==> config.mk <==
export PLATFORM = asap7
export DESIGN_NAME = punc_console_io
export DESIGN_NICKNAME = d
export VERILOG_FILES = /design/src/rtl/punc_console_io.sv
export SDC_FILE = /design/constraint.sdc
export NUM_CORES = 1
export LEC_CHECK = 0
export BUFFER_PORTS_ARGS = -buffer_cell BUFx3_ASAP7_75t_R
export CAP_MARGIN = 0
export CORE_MARGIN = 1.2
export CORE_UTILIZATION = 45
export CORNER = BC
export DETAILED_ROUTE_END_ITERATION = 7
export GPL_ROUTABILITY_DRIVEN = 0
export GPL_TIMING_DRIVEN = 0
export PLACE_DENSITY = 0.76
export SLEW_MARGIN = 20
export SYNTH_ARGS = -nofsm -noshare
export SYNTH_HDL_FRONTEND = slang
export SYNTH_SLANG_ARGS = --single-unit
==> constraint.sdc <==
# times in ps, capacitances in fF
create_clock -name clk -period 320 [get_ports clk]
set_clock_uncertainty 20 [all_clocks]
set_input_delay 64 -clock clk [delete_from_list [all_inputs] [get_ports clk]]
set_output_delay 64 -clock clk [all_outputs]
set_load 1 [all_outputs]
==> src/rtl/punc_console_io.sv <==
// Memory-mapped console I/O for PUnC LC3: KBSR/KBDR/DSR/DDR decode, keyboard FIFO, display handshake.
// Optional keyboard interrupt enable (KBSR[14]) and kb_irq output under `PUNC_IO_IRQ_EN.
module punc_console_io #(
  parameter logic [15:0] BASE_ADDR     = 16'hFE00,
  parameter int unsigned KB_FIFO_DEPTH = 4
) (
  input  logic        clk,
  input  logic        rst,
  input  logic [15:0] cpu_r_addr,
  input  logic        cpu_r_en,
  output logic [15:0] cpu_r_data,
  input  logic [15:0] cpu_w_addr,
  input  logic [15:0] cpu_w_data,
  input  logic        cpu_w_en,
  output logic [15:0] mem_r_addr,
  input  logic [15:0] mem_r_data,
  output logic [15:0] mem_w_addr,
  output logic [15:0] mem_w_data,
  output logic        mem_w_en,
  input  logic        kb_valid,
  input  logic [7:0]  kb_data,
  output logic        kb_ready,
  output logic        disp_valid,
  output logic [7:0]  disp_data,
  input  logic        disp_ready
`ifdef PUNC_IO_IRQ_EN
  ,
  output logic        kb_irq
`endif
);

  localparam logic [15:0] KBSR_ADDR = BASE_ADDR;
  localparam logic [15:0] KBDR_ADDR = BASE_ADDR + 16'd2;
  localparam logic [15:0] DSR_ADDR  = BASE_ADDR + 16'd4;
  localparam logic [15:0] DDR_ADDR  = BASE_ADDR + 16'd6;
  localparam int unsigned PW = $clog2(KB_FIFO_DEPTH);
  localparam int unsigned CW = PW + 1;

  logic [7:0]    fifo_mem [KB_FIFO_DEPTH];
  logic [PW-1:0] rd_ptr;
  logic [PW-1:0] wr_ptr;
  logic [CW-1:0] count;
  logic          overrun;
  logic          full;
  logic          nonempty;
  logic          push;
  logic          pop;
  logic          dev_w_hit;
  logic          ddr_wr;
  logic          ddr_accept;
  logic          dsr_wr;
  logic          kbsr_wr;
  logic          ie;

  assign full     = (count == CW'(KB_FIFO_DEPTH));
  assign nonempty = (count != '0);
  assign kb_ready = !full;
  assign push     = kb_valid && kb_ready;
  assign pop      = cpu_r_en && (cpu_r_addr == KBDR_ADDR) && nonempty;

  assign mem_r_addr = cpu_r_addr;
  assign mem_w_addr = cpu_w_addr;
  assign mem_w_data = cpu_w_data;

  assign dev_w_hit  = (cpu_w_addr == KBSR_ADDR) || (cpu_w_addr == KBDR_ADDR) ||
                      (cpu_w_addr == DSR_ADDR)  || (cpu_w_addr == DDR_ADDR);
  assign mem_w_en   = cpu_w_en && !dev_w_hit;
  assign ddr_wr     = cpu_w_en && (cpu_w_addr == DDR_ADDR);
  assign ddr_accept = ddr_wr && (!disp_valid || disp_ready);
  assign dsr_wr     = cpu_w_en && (cpu_w_addr == DSR_ADDR);
  assign kbsr_wr    = cpu_w_en && (cpu_w_addr == KBSR_ADDR);

`ifdef PUNC_IO_IRQ_EN
  assign kb_irq = ie && nonempty;
`endif

  always_comb begin
    cpu_r_data = mem_r_data;
    case (cpu_r_addr)
`ifdef PUNC_IO_IRQ_EN
      KBSR_ADDR: cpu_r_data = {nonempty, ie, full, 13'b0};
`else
      KBSR_ADDR: cpu_r_data = {nonempty, full, 14'b0};
`endif
      KBDR_ADDR: cpu_r_data = nonempty ? {8'h00, fifo_mem[rd_ptr]} : '0;
      DSR_ADDR:  cpu_r_data = {!disp_valid, overrun, 14'b0};
      DDR_ADDR:  cpu_r_data = {8'h00, disp_data};
      default:   cpu_r_data = mem_r_data;
    endcase
  end

  // Storage is not reset; resetting the pointers and count discards its contents.
  always_ff @(posedge clk) begin
    if (push)
      fifo_mem[wr_ptr] <= kb_data;
  end

  always_ff @(posedge clk) begin
    if (rst) begin
      rd_ptr     <= '0;
      wr_ptr     <= '0;
      count      <= '0;
      disp_valid <= 1'b0;
      disp_data  <= '0;
      overrun    <= 1'b0;
      ie         <= 1'b0;
    end else begin
      if (push)
        wr_ptr <= wr_ptr + PW'(1);
      if (pop)
        rd_ptr <= rd_ptr + PW'(1);
      case ({push, pop})
        2'b10:   count <= count + CW'(1);
        2'b01:   count <= count - CW'(1);
        default: count <= count;
      endcase

      // A rejected DDR write implies disp_valid && !disp_ready, so no handshake can coincide.
      if (ddr_accept) begin
        disp_data  <= cpu_w_data[7:0];
        disp_valid <= 1'b1;
      end else if (ddr_wr) begin
        overrun <= 1'b1;
      end else if (disp_valid && disp_ready) begin
        disp_valid <= 1'b0;
      end
      if (dsr_wr)
        overrun <= 1'b0;

`ifdef PUNC_IO_IRQ_EN
      if (kbsr_wr)
        ie <= cpu_w_data[14];
`else
      ie <= 1'b0;
`endif
    end
  end

`ifndef PUNC_IO_IRQ_EN
  logic unused_kbsr_wr;
  assign unused_kbsr_wr = kbsr_wr;
`endif

endmodule

# --- Word level (Yosys, flattened, before mapping) ---
# Memory sizes are Yosys's and may differ from the RTL's. A register that Yosys moved wholly into a read port is not among the register bits.
# Cells that the tools add are included.
word_totals:
  reg_bits: 17
  ram_bits: 32
  in_bits: 78
  out_inout_bits: 75
  elab_cells: 55
  memories: 1
mem_list:
  columns: ["memory", "words", "width", "read_ports", "rd_ports_with_merged_regs", "wr", "line_no", "text"]
  rows:
  - ["fifo_mem", 4, 8, 1, 1, 1, "39", "logic [7:0] fifo_mem [KB_FIFO_DEPTH];"]
op_classes:
  n_addsub: 4
  eq_ne: 12
  n_mux: 10
  bitwise: 1
  reduce_logical: 21
op_table:
  columns: ["operator", "count"]
  rows:
  - ["$eq 16x16->1 const B", 8]
  - ["$pmux 16 s4", 1]
  - ["$logic_and 1x1->1", 8]
  - ["$mux 8", 1]
  - ["$pmux 3 s2", 1]
  - ["$mux 1", 5]
  - ["$add 2x1->2 const B", 2]
  - ["$logic_or 1x1->1", 4]
  - ["$mux 2", 2]
  - ["$reduce_and 2->1", 2]
  - ["$reduce_bool 2->1", 2]
  - ["$add 3x1->3 const B", 1]
  - ["$eq 3x3->1 const B", 1]
  - ["$logic_not 1->1", 3]
  - ["$reduce_bool 3->1", 1]
  - ["$sub 3x1->3 const B", 1]
  - ["$eq 2x1->1 const B", 1]
  - ["$eq 2x2->1 const B", 1]
  - ["$ne 2x1->1 const B", 1]
  - ["$reduce_or 2->1", 1]
  - ["$not 1->1", 1]

# --- Logic depth before layout (Yosys ltp) ---
# Gate-level depths: netlist of run 1.
logic_depth:
  ltp_word: 6
  mapped_depth: 9
  ltp_nobuf: 5

# --- Least setup slack after synthesis of run 1 ---
# No wires, ideal clock.
synth_path:
  path_type: "input-to-output"
  from: "input port cpu_r_addr[5]"
  to: "output port cpu_r_data[0]"
  arrival_ps: 193.7
  required_ps: 236.0
  slack_ps: 42.3
  cell_stages: 6
  n_path_buf: 1
  cell_sequence: "OR4x1 > OR3x1 > OR5x1 > BUFx3 > NOR2x1 > AO221x1"
synth_via:
  elab_chain_cells: 2
  word_cells_on_any_way: 5
  cone_classes: "eq/ne: 4; mux: 1"
synth_rtl:
  columns: ["item", "line_no", "text"]
  rows:
  - ["start, declared", "9", "input logic [15:0] cpu_r_addr,"]
  - ["$eq 16x16->1", "79", "case (cpu_r_addr)"]
  - ["$pmux 16 s4 (*)", "79", null]
  - ["end, declared", "11", "output logic [15:0] cpu_r_data,"]
# Every way passes the cells marked *; elsewhere a longest branch is shown, timed or not.

==> results of run 1 <==
[power by group through the flow]
stage	combinational (W)	sequential [W]	clock, W
6_report	0.000256	0.000376	0.000156
5_1_grt	0.000268	0.000379	0.000163
4_1_cts	0.000257	0.000376	0.000157
3_5_place_dp	0.000255	0.000386	0
3_3_place_gp	0.000253	0.000385	0
2_1_floorplan	0.000183	0.000382	0
[logic make-up (layout without fill, tap and decap cells)]
| family | count (synthesis) | after routing | synth area share [%] |
|---|---|---|---|
| and+or+nand+nor | 147 | 147 | 30.3 |
| AOI/OAI and AO/OA | 80 | 80 | 19.0 |
| buffers and inverters | 112 | 264 | 16.3 |
| xor gates and xnor gates | 5 | 5 | 1.79 |
| DFF | 51 | 51 | 32.6 |
[cells in the mapped netlist (all sizes together)]
library cell | count | area [um^2]
AND4 | 12 | 1.22
AO221 | 9 | 1.33
XOR2 | 1 | 0.160
XNOR2 | 4 | 0.656
BUF | 69 | 5.57
AND3 | 11 | 0.962
OA211 | 27 | 3.15
NOR2 | 45 | 3.94
NAND3 | 3 | 0.481
INV | 43 | 1.88
AOI211 | 1 | 0.175
AO21 | 36 | 3.15
AND5 | 4 | 0.467
OR2 | 4 | 0.379
DFFHQN | 51 | 14.9
AND2 | 14 | 1.22
OR3 | 7 | 0.656
OR5 | 4 | 0.467
NOR3 | 1 | 0.160
NAND2 | 34 | 3.03
OA21 | 3 | 0.306
OAI21 | 3 | 0.350
OR4 | 8 | 0.831
OA31 | 1 | 0.219
[routing by layer]
layer / part of all wire [%] / up-vias / GRT usage, %
M1: - / 1586 / -
M2: 36 / 1977 / 18.9
M3: 44 / 294 / 16.2
M4: 13 / 76 / 3.70
M5: 6.6 / 0 / 3.63
M6: 0 / 0 / 0
M7: 0 / - / 0
[metrics by stage]
stage | worst slack (ps) | total power (W) | utilization (%)
6_report | 8.94 | 0.000788 | 63.2
5_1_grt | 1.42 | 0.000810 | 63.2
4_1_cts | 8.94 | 0.000790 | 63.2
3_5_place_dp | 9.57 | 0.000641 | 62.1
3_3_place_gp | 9.43 | 0.000638 | 62.1
2_1_floorplan | 42.3 | 0.000566 | -
[cell type report]
cell class | count | area, um^2
clock buffers | 7 | 0.919
plain buffers | 69 | 5.57
multi-input cells | 232 | 23.3
fillers | 519 | 35.8
inverters | 43 | 1.88
repair buffers | 144 | 12.6
well taps | 72 | 2.10
clock inverters | 1 | 0.102
flip-flops and latches | 51 | 14.9
[sequential cells by signal, summed over array words and instances, names as in the netlist, named ones only]
register    count
overrun         1
disp_data       8
rd_ptr          2
wr_ptr          2
disp_valid      1
count           3
fifo_mem       32
[layout by cell type, fill, tap and decap left out]
master    Yosys  final
AND2x2       14     14
AND3x1       11     11
AND4x1       12     12
AND5x1        4      4
AO21x1       36     36
AO221x1       8      8
AO221x2       1      1
AOI211x1      1      1
BUFx2        56     61
BUFx24        0      1
BUFx3         7    151
BUFx4f        0      1
BUFx6f        6      6
DFFHQNx1     51     51
INVx1        43     43
INVx5         0      1
NAND2x1      33     33
NAND2x2       1      1
NAND3x1       3      3
NOR2x1       45     45
NOR3x1        1      1
OA211x2      27     27
OA21x2        3      3
OA31x2        1      1
OAI21x1       3      3
OR2x2         3      3
OR2x4         1      1
OR3x1         6      6
OR3x4         1      1
OR4x1         7      7
OR4x2         1      1
OR5x1         4      4
XNOR2x1       1      1
XNOR2x2       3      3
XOR2x2        1      1
[critical path: cells and delay by family, from the launching register on]
family | cells | cell delay [ps]
buf+inv | 2 | 49
simple gates | 3 | 27
compound gates | 2 | 49
flops | 1 | 55
[path summary, 6_finish.rpt]
check	end	slack, ps	cells past startpoint
worst max-delay path	cpu_r_data[2]	9	7
worst min-delay path	disp_valid	9	2
worst max register to register	rd_ptr[1]	103	6
worst min register to register	fifo_mem[3][3]	26	2
==> results.sh, run 1 <==
export IMPL_path_cells="BUFx2, NAND2x1, OA211x2, NOR2x1, NOR2x1, AO221x1, BUFx3"
export IMPL_setup_viol=0
export IMPL_synth_seq_cells=51
export IMPL_start_util_pct=47.0
export IMPL_fin_setup_tns_ps=0
export IMPL_p_comb_share_pct=32.5
export IMPL_min_period_ps=311
export IMPL_cts_tree="built"
export IMPL_fmax_mhz=3210
export IMPL_htree_levels=2
export IMPL_wl_m3_um=492
export IMPL_crit_fanout=10
export IMPL_die_y_um=12.5
export IMPL_final_hold_violation_count=0
export IMPL_avgViaCountPerCell=6.35
export IMPL_holdBufCountCts=0
export IMPL_cts_setup_buffers=0
export IMPL_cp_slowest_cell="DFFHQNx1"
export IMPL_p_leak_nw=39.8
export IMPL_area_growth_pct=34.4
export IMPL_clkLatencyLatePin_ps=43
export IMPL_critPathRequiredTime_ps=236
export IMPL_layoutNonFillerInstCount=619
export IMPL_hpwl_um=926
export IMPL_tightest_slew_ps=56.0
export IMPL_overflow=0
export IMPL_vias=3933
export IMPL_final_nets=624
export IMPL_period_share_pct=97.2
export IMPL_synth_cell_types=32
export IMPL_die_area_um2=156
export IMPL_route_detailed_drc=0
export IMPL_seq_power_share_pct=47.7
export IMPL_syn_inst=395
export IMPL_p_int_w=0.000563
export IMPL_whs_ps=9.25
export IMPL_rows=36
export IMPL_grt_usage_pct=8.63
export IMPL_regToRegStartpoint="count[2]"
export IMPL_path_class="reg -> out"
export IMPL_drtAntennaViolNets=0
export IMPL_crit_top_cell="NOR2x1"
export IMPL_final_area_um2=61.4
export IMPL_critPathMaxStageDelay_ps=55
export IMPL_crit_arrival_ps=227
export IMPL_dr_wl_m4_um=146
export IMPL_cts_buffers=5
export IMPL_synthesis_nets=473
export IMPL_io_pins=153
export IMPL_cts_root_buf="BUFx2"
export IMPL_ys_seq_area_share_pct=32.6
export IMPL_syn_area_per_cell_um2=0.116
export IMPL_status="finished, final reports clean"
export IMPL_peakVddDrop_mv=6.29
export IMPL_drv_slew=0
export IMPL_grt_pass1_vias=3759
export IMPL_min_delay_start="rst"
export IMPL_drive_above_1_share_pct=50.8
export IMPL_first_iter_violations=84
export IMPL_core_um2=97.1
export IMPL_p_switching_w=0.000225
export IMPL_switching_share_pct=28.5
export IMPL_crit_path_end_kind="output pin"
export IMPL_maxSlewHeadroom_pct=82.5
export IMPL_grt_first_pass_wirelength_um=1750
export IMPL_p_clk_share_pct=19.8
export IMPL_syn_cell_area_um2=45.6
export IMPL_dp_cells=611
export IMPL_wl_m2_um=394
export IMPL_numPortBuffers=144
export IMPL_cts_max_path_buffers=2
export IMPL_cts_clk_slew_worst_paths_ps=33
export IMPL_cap_violations=0
export IMPL_rsz0062_at_grt="no"
export IMPL_cp_start_kind="flip-flop"
export IMPL_drt_total_wl_um=1110
export IMPL_cts_sinks=51
export IMPL_hold_class="in -> reg"
export IMPL_grt_max_degree=17
export IMPL_dr_pass1_iters=4
export IMPL_powerDensity_nw_per_um2=12800
export IMPL_cts_resized=0
export IMPL_yosysWarnings=1
export IMPL_placed_cell_area_um2=60.3
export IMPL_wl_per_cell_um=1.79
export IMPL_diodes=0
export IMPL_dieWidth_um=12.5
No activity file was read; power rests on OpenSTA's default activity.
==> run 2: changes to the inputs <==
==> constraint.sdc (replaced) <==
# times in ps, capacitances in fF
create_clock -name clk -period 310 [get_ports clk]
set_clock_uncertainty 20 [all_clocks]
set_input_delay 62 -clock clk [delete_from_list [all_inputs] [get_ports clk]]
set_output_delay 62 -clock clk [all_outputs]
set_load 1 [all_outputs]
==> results.sh, run 2 (synthesis gave the netlist of run 1 again) <==
export IMPL_status="finished, final reports clean"
export IMPL_critPathRequiredTime_ps=228
export IMPL_placed_cell_area_um2=60.3
export IMPL_dp_cells=611
export IMPL_htree_levels=2
export IMPL_rsz0062_at_grt="no"
export IMPL_maxSlewHeadroom_pct=82.2
export IMPL_grt_usage_pct=8.63
export IMPL_dieWidth_um=12.5
export IMPL_start_util_pct=47.0
export IMPL_clkLatencyLatePin_ps=43
export IMPL_area_growth_pct=34.7
export IMPL_final_area_um2=61.5
export IMPL_drv_slew=0
export IMPL_drive_above_1_share_pct=51.2
export IMPL_cts_buffers=5
export IMPL_cp_start_kind="input pin"
export IMPL_layoutNonFillerInstCount=619
export IMPL_crit_path_end_kind="output pin"
export IMPL_avgViaCountPerCell=6.38
export IMPL_grt_pass1_vias=3759
export IMPL_rows=36
export IMPL_hpwl_um=926
export IMPL_fmax_mhz=3290
export IMPL_p_leak_nw=40.1
export IMPL_dr_pass1_iters=4
export IMPL_nFillCells=517
export IMPL_grt_first_pass_wirelength_um=1750
export IMPL_period_share_pct=98.1
export IMPL_cts_setup_buffers=0
export IMPL_overflow=0
export IMPL_drtAntennaViolNets=0
export IMPL_setup_viol=0
export IMPL_reg_top3="fifo_mem (32), disp_data (8), count (3)"
export IMPL_powerDensity_nw_per_um2=13200
export IMPL_grt_max_degree=17
export IMPL_top_register="fifo_mem"
export IMPL_cap_violations=0
export IMPL_layout_commonest_cell="BUFx3"
export IMPL_crit_fanout=10
export IMPL_cts_max_path_buffers=2
export IMPL_hold_class="in -> reg"
export IMPL_largest_reg_flops=32
export IMPL_final_hold_violation_count=0
export IMPL_die_area_um2=156
export IMPL_cts_clk_slew_worst_paths_ps=33
export IMPL_final_nets=624
export IMPL_wl_per_cell_um=1.79
export IMPL_peakVddDrop_mv=6.51
export IMPL_tightest_slew_ps=56.8
export IMPL_fin_setup_tns_ps=0
export IMPL_utilization_pct=63.3
export IMPL_diodes=0
export IMPL_cts_tree="built"
export IMPL_crit_arrival_ps=222
export IMPL_min_period_ps=304
export IMPL_first_iter_violations=79
export IMPL_mostFrequentLayoutCells="BUFx3, BUFx2, DFFHQNx1, NOR2x1, INVx1"
export IMPL_io_pins=153
export IMPL_core_um2=97.1
export IMPL_drt_total_wl_um=1110
export IMPL_numPortBuffers=144
export IMPL_route_detailed_drc=0
export IMPL_cts_root_buf="BUFx2"
export IMPL_die_y_um=12.5
export IMPL_path_class="in -> out"
export IMPL_cts_sinks=51
export IMPL_vias=3952
[run 2: cell count changes in the layout (fill, tap and decap cells not counted)]
cell,delta
DFFHQNx1,-2
BUFx6f,+1
DFFHQNx2,+2
BUFx2,-1
[run 2: worst paths after layout]
| kind | start | to | slack [ps] | cells past startpoint |
|---|---|---|---|---|
| max | cpu_r_addr[12] | cpu_r_data[3] | 6 | 7 |
| min | rst | disp_valid | 7 | 2 |
| max reg2reg | count[2] | rd_ptr[1] | 93 | 6 |
| min reg2reg | fifo_mem[3][3] | fifo_mem[3][3] | 26 | 2 |
[run 2: what timing repair did]
| item | in CTS | in global routing |
|---|---|---|
| endpoints found under the hold margin | 0 | 0 |
| hold buffers | 0 | 0 |
| gates resized for setup | 0 | 5 |
| setup endpoints to repair | 0 | 8 |
[run 2: critical path: stages]
cell and delay (ps):
BUFx3 13, AND4x1 22, AND5x1 35, NAND2x1 19
BUFx2 29, AO221x1 24, BUFx3 13
[run 2: routing by layer]
layer  wire length [um]  GRT usage (%)
M2                  403           18.9
M3                  491           16.2
M4                  140           3.70
M5                   73           3.63
M6                    0              0
M7                    0              0
[run 2: area by class of cell]
cell class	instances	area (um^2)	area share, %
buffer	69	5.64	9.18
inverter	43	1.88	3.06
tap	72	2.10	3.42
sequential	51	14.9	24.2
multi-input combinational	232	23.3	37.9
clock buffer	7	0.919	1.49
clock inverter	1	0.102	0.166
timing repair buffer	144	12.6	20.5
[run 2: where the power goes]
| part | switching (W) | internal (W) | leakage [nW] |
|---|---|---|---|
| sequential | 0.0000392 | 0.000349 | 8.21 |
| combinational | 0.000108 | 0.000156 | 31.0 |
| clock | 0.0000852 | 0.0000760 | 0.843 |
| total | 0.000232 | 0.000581 | 40.1 |
[run 2: stage by stage]
step	setup WS (ps)	total power [W]	hold slack (ps)
floorplan	36.3	0.000584	23.6
global placement	3.43	0.000658	24.6
detailed placement	3.57	0.000662	24.5
CTS	0.939	0.000815	6.60
global route	0.623	0.000836	5.66
finish	6.03	0.000814	7.33
==> run 3: changes to the inputs <==
--- a/config.mk
+++ b/config.mk
@@ -5,14 +5,16 @@
 export SDC_FILE = /design/constraint.sdc
 export NUM_CORES = 1
 export LEC_CHECK = 0
+export ABC_AREA = 1
 export BUFFER_PORTS_ARGS = -buffer_cell BUFx3_ASAP7_75t_R
 export CAP_MARGIN = 0
 export CORE_MARGIN = 1.2
 export CORE_UTILIZATION = 45
 export CORNER = BC
 export DETAILED_ROUTE_END_ITERATION = 7
-export GPL_ROUTABILITY_DRIVEN = 0
+export GPL_ROUTABILITY_DRIVEN = 1
 export GPL_TIMING_DRIVEN = 0
+export MAX_ROUTING_LAYER = M5
 export PLACE_DENSITY = 0.76
 export SLEW_MARGIN = 20
 export SYNTH_ARGS = -nofsm -noshare
==> results.sh, run 3 <==
export IMPL_synth_top_area_share_pct=32.1
export IMPL_placed_cell_area_um2=61.1
export IMPL_rsz0062_at_grt="yes"
export IMPL_wl_m2_um=409
export IMPL_first_iter_violations=52
export IMPL_avgViaCountPerCell=5.89
export IMPL_hpwl_um=930
export IMPL_cp_slowest_cell="BUFx3"
export IMPL_syn_inst=410
export IMPL_wl_per_cell_um=1.73
export IMPL_synth_seq_cells=51
export IMPL_status="finished, final reports clean"
export IMPL_cp_top_family="buffers and inverters"
export IMPL_dr_wl_m4_um=160
export IMPL_crit_path_end_kind="output pin"
export IMPL_syn_area_per_cell_um2=0.113
export IMPL_cp_start_kind="input pin"
export IMPL_cts_sinks=51
export IMPL_holdBufCountCts=0
export IMPL_mostFrequentLayoutCells="BUFx3, NAND2x1, INVx1, BUFx2, DFFHQNx1"
export IMPL_drt_total_wl_um=1130
export IMPL_start_util_pct=45.9
export IMPL_die_area_um2=157
export IMPL_final_hold_violation_count=0
export IMPL_clkLatencyLatePin_ps=44
export IMPL_cap_violations=0
export IMPL_critPathMaxStageDelay_ps=20
export IMPL_yosysMostFrequentCell="NAND2x1"
export IMPL_gp_routability_congestion=0.591
export IMPL_route_detailed_drc=0
export IMPL_io_pins=153
export IMPL_path_class="in -> out"
export IMPL_yosys_area_share_simple_pct=28.0
export IMPL_die_y_um=12.5
export IMPL_top_register="fifo_mem"
export IMPL_crit_arrival_ps=220
export IMPL_drv_slew=0
export IMPL_grt_first_pass_wirelength_um=1810
export IMPL_hold_class="in -> reg"
export IMPL_reg_top3="fifo_mem (32), disp_data (8), count (3)"
export IMPL_grt_usage_pct=11.3
export IMPL_cts_root_buf="BUFx2"
export IMPL_cts_max_path_buffers=2
export IMPL_path_cells="BUFx3, INVx1, NAND2x1, NOR2x1, NAND2x1, INVx1, AND3x1, BUFx6f, BUFx3, AOI22x1, OAI21x1, BUFx3"
export IMPL_maxSlewHeadroom_pct=85.6
export IMPL_cp_num_buf_inv=6
export IMPL_yosys_area_top_type="DFFHQNx1"
export IMPL_synth_comb_area_leader="simple AND/OR/NAND/NOR gates"
export IMPL_utilization_pct=63.3
export IMPL_final_area_um2=63.8
export IMPL_min_period_ps=302
export IMPL_layout_commonest_cell="BUFx3"
export IMPL_synth_xor_area_share_pct=0.692
export IMPL_fin_total_pwr_w=0.000734
export IMPL_diodes=0
export IMPL_cts_clk_slew_worst_paths_ps=36
export IMPL_async_reset_ff_share_pct=0
export IMPL_fmax_mhz=3310
export IMPL_tightest_slew_ps=46.1
export IMPL_ys_seq_area_share_pct=32.1
export IMPL_grt_pass1_vias=4063
export IMPL_critPathRequiredTime_ps=228
export IMPL_powerDensity_nw_per_um2=11500
export IMPL_dieWidth_um=12.5
export IMPL_peakVddDrop_mv=4.71
export IMPL_syn_cell_area_um2=46.3
export IMPL_synth_cell_types=30
export IMPL_synthAdderAreaFrac_pct=0
export IMPL_netlist_top_cells_count="NAND2x1, INVx1, BUFx2, DFFHQNx1, OA21x2"
export IMPL_dr_pass1_iters=4
export IMPL_setup_viol=0
export IMPL_grt_max_degree=17
export IMPL_area_growth_pct=37.8
export IMPL_crit_top_cell="BUFx3"
export IMPL_nFillCells=539
export IMPL_drive_above_1_share_pct=51.3
export IMPL_cts_tree="built"
export IMPL_multi_input_area_um2=24.3
export IMPL_vias=3834
export IMPL_htree_levels=2
export IMPL_synth_compound_area_share_pct=23.1
export IMPL_synthFlopType="DFFHQNx1"
export IMPL_core_um2=101
export IMPL_overflow=0
export IMPL_crit_fanout=8
export IMPL_synthesis_nets=488
export IMPL_fin_setup_tns_ps=0
export IMPL_final_nets=654
export IMPL_yosysWarnings=1
export IMPL_numPortBuffers=144
export IMPL_largest_reg_flops=32
export IMPL_wl_m3_um=507
export IMPL_rows=37
export IMPL_rrSetupSlack_ps=85
export IMPL_drtAntennaViolNets=0
export IMPL_p_leak_nw=43.7
export IMPL_regArea_um2=14.9
export IMPL_synthTopCellsByArea="DFFHQNx1, NAND2x1, OA21x2, BUFx2, INVx1"
export IMPL_period_share_pct=97.5
export IMPL_cts_buffers=5
run 3: through the flow:
| step | instances | setup WS, ps | hold slack (ps) |
|---|---|---|---|
| CTS | 640 | 0.223 | 10.3 |
| global route | 651 | -0.261 | 8.97 |
| global placement | 628 | -4.94 | 24.8 |
| detailed placement | 628 | -9.38 | 25.0 |
| floorplan | 410 | 33.1 | 23.9 |
| finish | 651 | 7.79 | 10.5 |
run 3: final cells by class:
cell class | count | area share [%]
plain buffers | 61 | 7.58
clock buffers | 7 | 1.44
clock inverters | 1 | 0.160
multi-input cells | 239 | 38.1
flip-flops and latches | 51 | 23.3
inverters | 60 | 4.32
well taps | 74 | 3.38
repair buffers | 158 | 21.7
run 3: routing by layer:
metal | vias up | part of all wire [%] | global-route usage [%]
M1 | 1606 | - | -
M2 | 1906 | 36 | 17.4
M3 | 258 | 45 | 16.8
M4 | 64 | 14 | 5.60
M5 | 0 | 4.4 | 2.64
M6 | 0 | 0 | -
M7 | - | 0 | -
run 3: worst paths after layout:
check / endpoint / startpoint / cells past startpoint
worst max-delay path: cpu_r_data[3] / cpu_r_addr[8] / 12
worst min-delay path: disp_data[3] / cpu_w_data[3] / 3
worst max register to register: wr_ptr[1] / count[2] / 8
worst min register to register: fifo_mem[0][4] / fifo_mem[0][4] / 2
run 3: worst reg2reg max path, stage by stage, from the launching register on:
cell      delay, ps
DFFHQNx1         51
INVx4            12
AND3x4           24
INVx5             6
NAND2x2          18
NOR2x2           20
NAND2x2          25
BUFx6f           24
AND3x2           21
run 3: cell families after synthesis:
family          Yosys count
flops                    51
xor+xnor                  2
simple gates            137
buf+inv                 121
compound gates           99
run 3: what timing repair did:
| item | CTS | global route |
|---|---|---|
| pin swaps | 3 | 6 |
| setup buffers | 3 | 11 |
| endpoints found under the setup margin | 10 | 16 |
| resized for setup | 8 | 4 |
| gates cloned | 1 | 0 |
run 3: power by group:
part | total [W] | internal (W) | switching, W
logic | 0.000220 | 0.000136 | 0.0000837
clock network | 0.000163 | 0.0000761 | 0.0000869
registers | 0.000351 | 0.000317 | 0.0000337
